$ cat src/rtl/i281_datamem_display.sv
// rtl/i281_datamem_display.sv - i281 data-memory viewer on three 7-segment digits
//
// Shows one of the 16 CPU data-memory bytes at a time. The address digit
// shows the word index and the other two digits show the byte as hex.
// The selection advances on a rising edge of step, or every DWELL_CYCLES
// clocks while auto_en is high.
//
// Optional feature macro: CHANGE_HIGHLIGHT_EN (adds a 16x8 shadow that drives
// changed; when the macro is undefined, changed is tied to 0).
//
// Ports:
//   clock        in   1    system clock shared with the CPU
//   reset        in   1    synchronous, active-high
//   datamem_flat in   128  {datamem15..datamem0}, byte i = [8*i+7:8*i]
//   step         in   1    debounced button level, rising edge = next word
//   auto_en      in   1    1 = auto-scan, 0 = manual
//   cur_addr     out  4    index of the displayed word
//   addr_seg     out  7    {g,f,e,d,c,b,a} glyph of cur_addr
//   hi_seg       out  7    glyph of displayed byte [7:4]
//   lo_seg       out  7    glyph of displayed byte [3:0]
//   changed      out  1    displayed word modified since it was last viewed
module i281_datamem_display #(
    parameter int DWELL_CYCLES   = 50_000_000,
    parameter bit SEG_ACTIVE_LOW = 1'b1
) (
    input  logic         clock,
    input  logic         reset,
    input  logic [127:0] datamem_flat,
    input  logic         step,
    input  logic         auto_en,
    output logic [3:0]   cur_addr,
    output logic [6:0]   addr_seg,
    output logic [6:0]   hi_seg,
    output logic [6:0]   lo_seg,
    output logic         changed
);

    localparam int       DW         = $clog2(DWELL_CYCLES);
    localparam logic [DW-1:0] DWELL_LAST = DW'(DWELL_CYCLES - 1);
    localparam logic [6:0]    SEG_BLANK  = SEG_ACTIVE_LOW ? 7'h7F : 7'h00;

    typedef enum logic {S_MANUAL = 1'b0, S_AUTO = 1'b1} state_t;

    function automatic logic [6:0] hex7(input logic [3:0] v);
        logic [6:0] s;
        case (v)
            4'h0: s = 7'h3F;
            4'h1: s = 7'h06;
            4'h2: s = 7'h5B;
            4'h3: s = 7'h4F;
            4'h4: s = 7'h66;
            4'h5: s = 7'h6D;
            4'h6: s = 7'h7D;
            4'h7: s = 7'h07;
            4'h8: s = 7'h7F;
            4'h9: s = 7'h6F;
            4'hA: s = 7'h77;
            4'hB: s = 7'h7C;
            4'hC: s = 7'h39;
            4'hD: s = 7'h5E;
            4'hE: s = 7'h79;
            default: s = 7'h71;
        endcase
        return SEG_ACTIVE_LOW ? ~s : s;
    endfunction

    state_t          state_q, state_d;
    logic [DW-1:0]   dwell_q, dwell_d;
    logic [3:0]      cur_addr_q, cur_addr_d;
    logic            step_q;
    logic [6:0]      addr_seg_q, hi_seg_q, lo_seg_q;
    logic            step_edge;
    logic            dwell_run;
    logic            advance;
    logic [7:0]      cur_byte;

    assign step_edge = step & ~step_q;
    // Live read of the CPU memory through the registered index; no latching.
    assign cur_byte  = datamem_flat[{cur_addr_q, 3'b000} +: 8];

    // State register
    always_ff @(posedge clock) begin
        if (reset) begin
            state_q <= S_MANUAL;
        end else begin
            state_q <= state_d;
        end
    end

    // Next state: the mode simply follows auto_en one cycle later.
    always_comb begin
        state_d = auto_en ? S_AUTO : S_MANUAL;
    end

    // Outputs of the FSM: dwell counter and address advance.
    // The timer only runs while already in AUTO and auto_en is still high, so
    // entering AUTO starts from a zero count and leaving it holds zero.
    // A step edge coinciding with expiry is one advance, not two.
    always_comb begin
        dwell_run  = (state_q == S_AUTO) && auto_en;
        advance    = step_edge || (dwell_run && (dwell_q == DWELL_LAST));
        dwell_d    = (dwell_run && !advance) ? dwell_q + 1'b1 : '0;
        cur_addr_d = advance ? cur_addr_q + 4'd1 : cur_addr_q;
    end

    always_ff @(posedge clock) begin
        if (reset) begin
            dwell_q    <= '0;
            cur_addr_q <= 4'd0;
            step_q     <= 1'b0;
            addr_seg_q <= SEG_BLANK;
            hi_seg_q   <= SEG_BLANK;
            lo_seg_q   <= SEG_BLANK;
        end else begin
            dwell_q    <= dwell_d;
            cur_addr_q <= cur_addr_d;
            step_q     <= step;
            addr_seg_q <= hex7(cur_addr_q);
            hi_seg_q   <= hex7(cur_byte[7:4]);
            lo_seg_q   <= hex7(cur_byte[3:0]);
        end
    end

    assign cur_addr = cur_addr_q;
    assign addr_seg = addr_seg_q;
    assign hi_seg   = hi_seg_q;
    assign lo_seg   = lo_seg_q;

`ifdef CHANGE_HIGHLIGHT_EN
    logic [7:0] shadow_q [16];
    logic       changed_q;

    // Leaving a word refreshes its shadow with the byte as it is on that same
    // cycle, so a write landing exactly then is not flagged later.
    always_ff @(posedge clock) begin
        if (reset) begin
            for (int i = 0; i < 16; i++) begin
                shadow_q[i] <= datamem_flat[8*i +: 8];
            end
            changed_q <= 1'b0;
        end else begin
            if (advance) begin
                shadow_q[cur_addr_q] <= cur_byte;
            end
            changed_q <= (cur_byte != shadow_q[cur_addr_q]);
        end
    end

    assign changed = changed_q;
`else
    assign changed = 1'b0;
`endif

endmodule

$ cat config.mk
export PLATFORM = asap7
export DESIGN_NAME = i281_datamem_display
export DESIGN_NICKNAME = d
export VERILOG_FILES = /design/src/rtl/i281_datamem_display.sv
export SDC_FILE = /design/constraint.sdc
export NUM_CORES = 1
export LEC_CHECK = 0
export BUFFER_PORTS_ARGS = -buffer_cell BUFx2_ASAP7_75t_R
export CORE_ASPECT_RATIO = 1.5
export CORE_MARGIN = 1
export CORE_UTILIZATION = 55
export CORNER = TC
export CTS_BUF_LIST = BUFx4_ASAP7_75t_R BUFx8_ASAP7_75t_R
export DETAILED_ROUTE_END_ITERATION = 12
export HOLD_SLACK_MARGIN = 15.0
export PLACE_DENSITY_LB_ADDON = 0.25
export SETUP_SLACK_MARGIN = 30.0
export SKIP_LAST_GASP = 1
export SYNTH_ARGS = -nofsm -noshare
export SYNTH_HDL_FRONTEND = slang
export SYNTH_SLANG_ARGS = --single-unit
export TNS_END_PERCENT = 30
$ cat constraint.sdc
# times in ps, capacitances in fF
create_clock -name clock -period 760 [get_ports clock]
set_input_delay 152 -clock clock [delete_from_list [all_inputs] [get_ports clock]]
set_output_delay 152 -clock clock [all_outputs]
set_load 1 [all_outputs]
==> summary.md, run 1 <==
| Metric | Value |
|---|---|
| Final-report max-slew violation count | 0 |
| PD cells | 3310 mW/mm2 |
| Synth unique cells | 33 |
| Startpoint Class | flop |
| Fmax achieved | approximately 1.9 GHz |
| DIE AREA | around 160 um2 |
| Status | complete, no violations |
| Postcts setup bufs | 0 |
| Hold WC Path Type | reg -> reg |
| Maximum fanout along the worst path | 75 |
| Sequential fraction of the synthesis area | 0.280 |
| Clk_skew | around 4.8 ps |
| Vias in the first global route | ~5.2k |
| Final Instance Area | between 70 and 80 um2 |
| DR vias/cell | 6.78 |
| Global placer's final weighted congestion | 0.551 |
| CTS tree | built |
| Post-layout util | 0.679 |
| Share of layout cells above drive strength 1 | 0.458 |
| Synth Cell Area | about 63 um2 |
| Reg-to-Reg Start | cur_addr[0]$_SDFFE_PP0P_ |
| Drt total wl | 1.39 mm |
| Hold path cells | 1 |
| Final setup fails | 0 |
| Post-cts resize count | 0 |
| Die height | ~15 um |
| Inst Count DP | ~760 |
| M3 wire len | a little under 700 um |
| Worst VDD drop | about 1.1 mV |
| Antenna Nets Post-Route | 0 |
| Reg2reg setup slack | roughly 240 ps |
| CTS max path bufs | 2 |
| Worst Reg-to-Reg Cells | 8 |
| Crit path required time | between 600 and 700 ps |
| Worst slew margin | 0.206 |
| Core footprint | about 110 um2 |
| Critical path class | reg -> out |
| Net count after synthesis | around 670 |
| Largest net degree at the start of global routing | 76 |
| Number of port buffers | 156 |
| Nets | approximately 800 |
| Avg Cell Area, Syn | approximately 0.12 um2 |
| DRC | 0 |
| Total power | between 0.0002 and 0.0003 W |
| Clock-pin slew on the worst setup and hold paths | around 22 ps |
| Hold Fails Final Rpt | 0 |
| Worst Setup End Kind | output pin |
| Drt wl/cell | around 1.8 um |
| Setup TNS Final | 0 ps |
| Wire length on M4 | about 180 um |
| Synth Instances | roughly 540 |
| Wl on M2 | between 400 and 500 um |
| Area Overhead vs Synth | 21.5% |
| Worst EP arrival | 381 ps |
| Remaining global-route overflow | 0 |
| DP Wirelength | roughly 1.1 mm |
| CTS Root Cell | BUFx4 |
| Reg2Reg Capture Point | lo_seg[3]$_SDFF_PP1_ |
| RSZ-0062 raised after global routing | false |
| Slew @ Worst Pin | approximately 250 ps |
| Top_reg_cell synth | DFFHQNx1 |
| Global-route wire length before repair | 2.25 mm |
| YS warnings | 1 |
| Leakage power | roughly 63 nW |
| Final period utilization | 0.701 |
| H-tree Lvls | 3 |
| Die width | about 11 um |
| Ports | between 150 and 200 |
| #FFs+latches synth | 60 |
| Initial Utilization | 0.559 |
| Total GRT Usage | 0.106 |
| First drt pass iteration count | 4 |
| Min Clock Period, post-route | approximately 530 ps |
| Violation count after the first detailed-route iteration | roughly 110 |
| Number of max-cap violations | 0 |
| DP Area | around 74 um2 |
| Skew-Pair Late Insertion Delay | between 60 and 70 ps |
| Hold path endpoint | addr_seg[1]$_SDFF_PP1_ |
| Num CTS Buffers | 9 |
| Count of clock tree sinks | 60 |
| Fin cells | 770 |
| Fraction of registers with async set/reset | 0 |
| Hold buffers post-CTS | 0 |
| Number of inserted diodes | 0 |
| Standard-cell rows | 48 |
| Via count | 5218 |
placed cells by master (no fill, tap or decap), types with 6 or more instances in the layout:
master    Yosys  routed
OR2x2        29      29
AND2x2       79      79
OR5x1         6       6
INVx1        33      32
AND4x1        8       8
AO21x1       67      67
OR4x1        11      11
BUFx4         0       9
NOR3x1        7       7
AND3x1       34      34
DFFHQNx1     60      59
OR3x1        33      33
AO221x1      15      15
OAI21x1      12      12
BUFx2        34     156
NAND2x1      34      34
NOR2x1        6       6
AO22x1       25      25
OA211x2       9       9
critical path, stage by stage, from the launching register on:
cell	delay (ps)
DFFHQNx2	56
BUFx3	64
INVx2	129
BUFx2	56
final cells by class:
type,instances,area (um2)
Tap cell,96,2.80
Sequential cell,60,17.5
Fill cell,646,35.9
Tie cell,1,0.0437
Multi-Input combinational cell,407,41.1
Inverter,33,1.46
Timing Repair Buffer,158,11.5
Clock buffer,11,1.27
Clock inverter,4,0.292
power by group:
group | switching [W] | total (W) | leakage (nW) | internal (W)
registers | 0.00000227 | 0.000103 | 13.4 | 0.000101
logic | 0.0000357 | 0.0000825 | 47.9 | 0.0000467
clock network | 0.0000341 | 0.0000661 | 1.86 | 0.0000319
total | 0.0000721 | 0.000251 | 63.1 | 0.000179
worst max-delay path by stage:
| stage | end | start | slack, ps | cells after the start |
|---|---|---|---|---|
| detailed placement | lo_seg[3]$_SDFF_PP1_ | cur_addr[0]$_SDFFE_PP0P_ | 243 | 8 |
| floorplan | dwell_q[23]$_SDFF_PP0_ | dwell_q[0]$_SDFF_PP0_ | 345 | 7 |
| global route | cur_addr[0] | cur_addr[0]$_SDFFE_PP0P_ | 207 | 3 |
| global placement | lo_seg[3]$_SDFF_PP1_ | cur_addr[0]$_SDFFE_PP0P_ | 250 | 8 |
| CTS | cur_addr[0] | cur_addr[0]$_SDFFE_PP0P_ | 218 | 3 |
| finish | cur_addr[0] | cur_addr[0]$_SDFFE_PP0P_ | 227 | 3 |
metal layers:
metal,part of all wire,GRT usage
M2,0.32,0.195
M3,0.49,0.216
M4,0.13,0.0658
M5,0.049,0.0409
M6,0,0
M7,0,0
kinds of logic after synthesis:
kind of cell             Yosys count  share of synthesized area
AND/OR/NAND/NOR                  250                      0.366
adder cells (fa/ha/maj)            2                    0.00419
flip-flops                        60                      0.280
AO/OA/AOI/OAI                    147                      0.266
other                              1                   0.000699
XOR/XNOR                           8                     0.0207
buffers and inverters             67                     0.0627
cell usage after synthesis, types with 9 or more instances:
library cell,count,share of area
BUFx2,34,0.040
AO221x1,15,0.035
INVx1,33,0.023
AO22x1,25,0.052
OR3x1,33,0.046
AND3x1,34,0.048
NAND2x1,34,0.048
DFFHQNx1,60,0.28
OR2x2,29,0.041
OR4x1,11,0.018
OAI21x1,12,0.022
AO21x1,67,0.094
OA211x2,9,0.017
AND2x2,79,0.11
metrics by stage:
| stage | setup slack (ps) | hold WS, ps |
|---|---|---|
| floorplan | 345 | 55.1 |
| global route | 207 | 52.5 |
| finish | 227 | 52.5 |
| CTS | 218 | 52.5 |
| global placement | 250 | 55.1 |
| detailed placement | 243 | 55.5 |
No activity file was read; power rests on OpenSTA's default activity.
==> run 2: changes to the inputs <==
- ABC_AREA: unset -> 1
- CORE_UTILIZATION: 55 -> 50
- clock period: 760 -> 480 ps (I/O delays scaled with it)
==> run 2 against run 1 <==
Net effect:
- clock skew decreased by 1.0 ps
- first-iteration DRC count shrank 41%
- largest cell class unchanged
- register-to-register slack worse by 160 ps
- sequential power grew 58%
- wire length grew 16%
==> summary.md, run 2 <==
| Metric | Value |
|---|---|
| PD cells | 4750 mW/mm2 (+44%) |
| Setup TNS Final | 0 ps (unchanged) |
| Final setup fails | 0 (unchanged) |
| Via count | 5658 (+8.4%) |
| Standard-cell rows | 54 (+13%) |
| Fraction of registers with async set/reset | 0 (unchanged) |
| Ports | 158 (unchanged) |
| Net count after synthesis | 776 (+16%) |
| Area of the multi-input gates | 47.9 um2 (+16%) |
| Startpoint Class | flop |
| DP Wirelength | 1.33 mm (+18%) |
| Total GRT Usage | 0.102 (-0.00383) |
| Leakage power | 73.0 nW (+16%) |
| Number of max-cap violations | 0 (unchanged) |
| H-tree Lvls | 3 (unchanged) |
| Antenna Nets Post-Route | 0 (unchanged) |
| Avg Cell Area, Syn | 0.113 um2 (-3.3%) |
| Post-synthesis compound-gate area fraction | 0.312 (+0.0462) |
| DP Area | 84.8 um2 (+14%) |
| Hold WC Path Type | reg -> reg |
| Status | complete, no violations |
| Final Instance Area | 86.2 um2 (+13%) |
| DRC | 0 (unchanged) |
| Synth top area cells | DFFHQNx1 (24%), NAND2x1 (12%), OAI21x1 (10%), AOI21x1 (8.8%), OA21x2 (7.3%) |
| Hold buffers post-CTS | 0 (unchanged) |
| CTS tree | built |
| Violation count after the first detailed-route iteration | 65 (-41%) |
| Worst VDD drop | 1.58 mV (+45%) |
| Post-synthesis xor/xnor area fraction | 0.0112 (-0.00953) |
| Worst Setup SP | cur_addr[0]$_SDFFE_PP0P_ |
| Drt total wl | 1.61 mm (+16%) |
| Reg2reg setup slack | 87 ps (-156 ps) |
| Post-synth top area share | 0.240 (-0.0393) |
| Remaining global-route overflow | 0 (unchanged) |
| Final-report max-slew violation count | 0 (unchanged) |
| Count leader, synth | NAND2x1 |
| Most frequent cells in the layout | BUFx2 (156), NAND2x1 (99), INVx1 (71), OAI21x1 (65), DFFHQNx1 (58) |
| Fmax achieved | around 2.5 GHz |
| Initial Utilization | 0.508 (-0.0506) |
| Worst EP arrival | 441 ps (+60 ps) |
| CP endpoint | lo_seg[0]$_SDFF_PP1_ |
| Hold Fails Final Rpt | 0 (unchanged) |
| CTS Root Cell | BUFx4 |
| Reg-to-Reg Start | cur_addr[0]$_SDFFE_PP0P_ |
| CTS max path bufs | 2 (unchanged) |
| Global-route wire length before repair | 2.62 mm (+16%) |
| Nets | 917 (+14%) |
| Vias in the first global route | 5811 (+11%) |
| Worst slew margin | 0.501 (+0.295) |
| Worst Reg-to-Reg Cells | 12 (+4) |
| Number of port buffers | 156 (unchanged) |
| Worst Setup End Kind | flop |
| Sequential fraction of the synthesis area | 0.240 (-0.0393) |
| Maximum fanout along the worst path | 76 (+1.3%) |
| Die height | 16.8 um (+11%) |
| Min Clock Period, post-route | 393 ps |
| Synth Cell Area | 72.8 um2 (+16%) |
| Adder-Cell Fraction of Synth Area | 0.00180 (-0.00239) |
| DR vias/cell | 6.31 (-6.9%) |
| Area Overhead vs Synth | 18.4% |
| Area leader, netlist | DFFHQNx1 |
| Core footprint | 143 um2 (+28%) |
| Largest net degree at the start of global routing | 77 (+1.3%) |
| Die width | 11.9 um (+11%) |
| Share of layout cells above drive strength 1 | 0.385 (-0.0732) |
| Largest family of logic cells by synthesized area | simple AND/OR/NAND/NOR gates |
| First drt pass iteration count | 3 (-1) |
| Simple-Gate Fraction of Synth Area | 0.332 (-0.0339) |
| Post-cts resize count | 0 (unchanged) |
| Synth unique cells | 36 (+9.1%) |
| Filler cells | 803 (+24%) |
| DIE AREA | 199 um2 (+23%) |
| Reg2Reg Capture Point | lo_seg[0]$_SDFF_PP1_ |
| Num CTS Buffers | 9 (unchanged) |
| Top_reg_cell synth | DFFHQNx1 |
| YS warnings | 1 (unchanged) |
| Skew-Pair Late Insertion Delay | 62 ps (about the same) |
| Synth Instances | 644 (+20%) |
| RSZ-0062 raised after global routing | false |
| Crit path required time | 528 ps (-80 ps) |
| Final period utilization | 0.819 |
| Storage cell area | 17.5 um2 (about the same) |
| Global placer's final weighted congestion | 0.560 (+1.7%) |
| Postcts setup bufs | 0 (unchanged) |
| Drt wl/cell | 1.79 um (-0.21%) |
| Clk_skew | 3.74 ps (-1.01 ps) |
| Number of inserted diodes | 0 (unchanged) |
| Critical path class | reg -> reg |
| Count of clock tree sinks | 60 (unchanged) |
| #FFs+latches synth | 60 (unchanged) |
| Synth cell count leaders | NAND2x1 (99), INVx1 (71), OAI21x1 (65), DFFHQNx1 (60), NOR2x1 (56) |
| Most common cell after layout, fill and taps aside | BUFx2 |
| Slew @ Worst Pin | 160 ps (-94.5 ps) |
| Clock-pin slew on the worst setup and hold paths | 20 ps (-2 ps) |
run 2: cell count changes in the layout (fill, tap and decap cells not counted), sizes merged, moves of 10 or more:
cell	delta
OR4	-10
OA21	+49
OAI21	+53
AO221	-15
AOI21	+53
NOR2	+59
OR2	-11
OR3	-30
NAND2	+74
INV	+50
AO22	-25
AND2	-62
AO21	-37
run 2: where the power goes:
part	switching, W	leakage, nW	internal, W
Clock	0.0000509	1.59	0.0000460
Combinational	0.0000831	58.0	0.0000661
Sequential	0.00000331	13.4	0.000160
run 2: layer usage:
layer,wire [um],GRT usage
M2,507,0.186
M3,856,0.224
M4,185,0.0497
M5,60,0.0364
M6,0,0
M7,0,0
run 2: how the worst min path moves through the flow:
stage / cells after the start / slack (ps) / start / endpoint
floorplan: 1 / 55 / flop / addr_seg[0]$_SDFF_PP1_
global route: 2 / 52 / step / step_q$_SDFF_PP0_
global placement: 1 / 56 / flop / addr_seg[5]$_SDFF_PP1_
detailed placement: 1 / 56 / flop / addr_seg[4]$_SDFF_PP1_
CTS: 1 / 53 / flop / addr_seg[1]$_SDFF_PP1_
finish: 1 / 53 / flop / addr_seg[3]$_SDFF_PP1_
run 2: logic make-up after synthesis:
| kind of cell | count (synthesis) |
|---|---|
| AND/OR/NAND/NOR | 253 |
| AO/OA/AOI/OAI | 207 |
| buffers and inverters | 117 |
| flip-flops | 60 |
| XOR/XNOR | 5 |
| adder cells (fa/ha/maj) | 1 |
| other | 1 |
run 2: stage by stage:
stage                util  total power [W]  worst slack (ps)  hold slack (ps)  cells
finish              0.602         0.000410              86.9             53.0    897
global route        0.602         0.000422              75.5             52.4    897
CTS                 0.602         0.000411               101             53.4    897
detailed placement  0.592         0.000319              93.9             55.7    882
global placement    0.592         0.000317              99.5             55.6    882
floorplan               -         0.000284               152             55.1    644
run 2: layout make-up:
cell class,count,share of cell area
timing repair buffer,163,0.142
tie,1,0.000507
tap,108,0.0365
inverter,84,0.0462
multi-input combinational,466,0.555
clock inverter,3,0.00203
sequential,60,0.203
clock buffer,12,0.0142
run 2: critical path, cell delays in order, from the launching register on:
cell and delay, ps:
DFFHQNx2 68, BUFx6f 46, NAND2x1 42, AOI21x1 18, OAI21x1 17, NAND2x1 12
NOR2x1 16, NOR2x2 26, INVx1 25, NAND2x1 24, AOI21x1 25, OAI21x1 17
NAND2x1 15
==> run 3: changes to the inputs <==
- ABC_AREA: 1 -> 0
- CORE_UTILIZATION: 50 -> 54
- clock period: 480 -> 410 ps (I/O delays scaled with it)
==> run 3 against run 2 <==
Net effect:
- first-iteration DRC count rose to 2.5 times the previous value
- hold slack got worse by 15 ps
- flip-flop and latch count did not move
- sequential power rose by 17%
- non-clock buffer count rose by 13
==> summary.md, run 3 (synthesis gave the netlist of run 1 again) <==
| Metric | Value |
|---|---|
| Most frequent cells in the layout | BUFx2 (156), AND2x2 (79), AO21x1 (67), DFFHQNx1 (59) |
| Total GRT Usage | 0.112 (+0.0101) |
| H-tree Lvls | 3 (unchanged) |
| Most common cell after layout, fill and taps aside | BUFx2 |
| Hold Fails Final Rpt | 0 (unchanged) |
| Number of max-cap violations | 0 (unchanged) |
| Initial Utilization | 0.552 (+0.0437) |
| Hold buffers post-CTS | 0 (unchanged) |
| Number of inserted diodes | 0 (unchanged) |
| Slew @ Worst Pin | 143 ps (-16.5 ps) |
| Antenna Nets Post-Route | 0 (unchanged) |
| Die height | 15.2 um (-9.5%) |
| Final-report max-slew violation count | 0 (unchanged) |
| Wl on M2 | 465 um (-8.3%) |
| Final setup fails | 0 (unchanged) |
| CP max stage delay | 86 ps (+18 ps) |
| Worst slew margin | 0.553 (+0.0516) |
| CTS Root Cell | BUFx4 |
| Critical path class | reg -> reg |
| Fmax achieved | 2.67 GHz (+4.9%) |
| Core footprint | 113 um2 (-21%) |
| Filler cells | 659 (-18%) |
| Reg2reg setup slack | 35 ps (-52 ps) |
| Remaining global-route overflow | 0 (unchanged) |
| Number of port buffers | 156 (unchanged) |
| CTS tree | built |
| M2 usage | 0.210 (+0.0246) |
| Leakage power | 66.9 nW (-8.4%) |
| Via count | 5352 (-5.4%) |
| Startpoint Class | flop |
| Maximum fanout along the worst path | 40 (-47%) |
| Final period utilization | 0.914 (+0.0950) |
| First drt pass iteration count | 4 (+1) |
| Largest net degree at the start of global routing | 41 (-47%) |
| Skew-Pair Late Insertion Delay | 62 ps (about the same) |
| CP bufs+invs | 1 (-1) |
| DR vias/cell | 6.79 (+7.7%) |
| Hold slack | 38.1 ps (-14.9 ps) |
| GRT M4 Usage | 0.0579 (+0.00826) |
| Vias in the first global route | 5334 (-8.2%) |
| Most used cell along the critical path | AO21x1 |
| Global placer's final weighted congestion | 0.566 (+1.1%) |
| Min Clock Period, post-route | 375 ps (-18.4 ps) |
| Wire length on M4 | 179 um (-3.2%) |
| Worst Setup End Kind | flop |
| Area Overhead vs Synth | 24.5% |
| Status | complete, no violations |
| M3 GRT Util | 0.229 (+0.00568) |
| Standard-cell rows | 48 (-11%) |
| Hold WC Path Type | in -> reg |
| Clk_skew | 5.21 ps (+1.47 ps) |
| CTS max path bufs | 2 (unchanged) |
| Area of the multi-input gates | 41.1 um2 (-14%) |
| Ports | 158 (unchanged) |
| Grt peak-use layer | M3 |
| Drt wl/cell | 1.86 um (+3.9%) |
| Share of layout cells above drive strength 1 | 0.473 (+0.0872) |
| Count of clock tree sinks | 60 (unchanged) |
| Critical path's top delay family | compound AO/OA/AOI/OAI gates |
| Num CTS Buffers | 9 (unchanged) |
| PD cells | 6090 mW/mm2 (+28%) |
| Die width | 10.8 um (-9.0%) |
| Storage cell area | 17.5 um2 (about the same) |
| Nets | 820 (-11%) |
| Setup TNS Final | 0 ps (unchanged) |
| DIE AREA | 164 um2 (-18%) |
| DRC | 0 (unchanged) |
| Global-route wire length before repair | 2.39 mm (-8.9%) |
| DP Wirelength | 1.21 mm (-9.4%) |
| Worst path cell trace | BUFx6f > AND2x2 > AO21x1 > AO22x1 > OR3x1 > OA211x2 > AO21x1 > AO221x1 |
| Worst VDD drop | 1.73 mV (+9.2%) |
| RSZ-0062 raised after global routing | true |
| Critical-path top delay cell | DFFHQNx2 |
| Worst EP arrival | 430 ps (-11 ps) |
| Violation count after the first detailed-route iteration | 164 (+150%) |
| Drt total wl | 1.47 mm (-8.8%) |
| Clock-pin slew on the worst setup and hold paths | 21 ps (+2 ps) |
| M3 wire len | 729 um (-15%) |
| Crit path required time | 465 ps (-63 ps) |
-- run 3: path summary, 6_finish.rpt --
| kind | depth (start not counted) | endpoint | from |
|---|---|---|---|
| hold / removal | 2 | step_q$_SDFF_PP0_ | step |
| setup / recovery | 8 | hi_seg[1]$_SDFF_PP1_ | cur_addr[0]$_SDFFE_PP0P_ |
| hold reg to reg | 1 | addr_seg[6]$_SDFF_PP1_ | flop |
| setup reg to reg | 8 | hi_seg[1]$_SDFF_PP1_ | cur_addr[0]$_SDFFE_PP0P_ |
-- run 3: routing by layer --
layer | up-vias | part of all wire
M7 | - | 0
M6 | 0 | 0
M5 | 0 | 0.065
M4 | 78 | 0.12
M3 | 352 | 0.50
M2 | 2714 | 0.32
M1 | 2208 | -
-- run 3: report_power, final --
group / switching, W / internal [W] / total, W
Clock: 0.0000584 / 0.0000694 / 0.000128
Sequential: 0.00000467 / 0.000187 / 0.000191
Combinational: 0.0000671 / 0.0000882 / 0.000155
-- run 3: what timing repair did --
action / 4_1_cts / 5_1_grt
setup buffers: 0 / 1
gates resized for setup: 0 / 0
endpoints found under the setup margin: 0 / 6
-- run 3: final cells by class --
cell class              count  area share
tie cells                   1    0.000562
inverters                  33      0.0187
multi-input cells         407       0.528
clock inverters             1     0.00112
clock buffers              14      0.0202
flip-flops and latches     60       0.225
repair buffers            176       0.171
well taps                  96      0.0359
-- run 3: metrics by stage --
stage                     instance area (um2)  utilization  std cells  power, W  worst slack, ps
after floorplan                          62.6            -        535  0.000312            0.726
after global placement                   76.1        0.672        772  0.000351             36.9
after detailed placement                 76.1        0.672        772  0.000353             32.9
after CTS                                77.8        0.686        787  0.000475             35.1
after global routing                     77.9        0.687        788  0.000488             27.7
final                                    77.9        0.687        788  0.000475             35.2
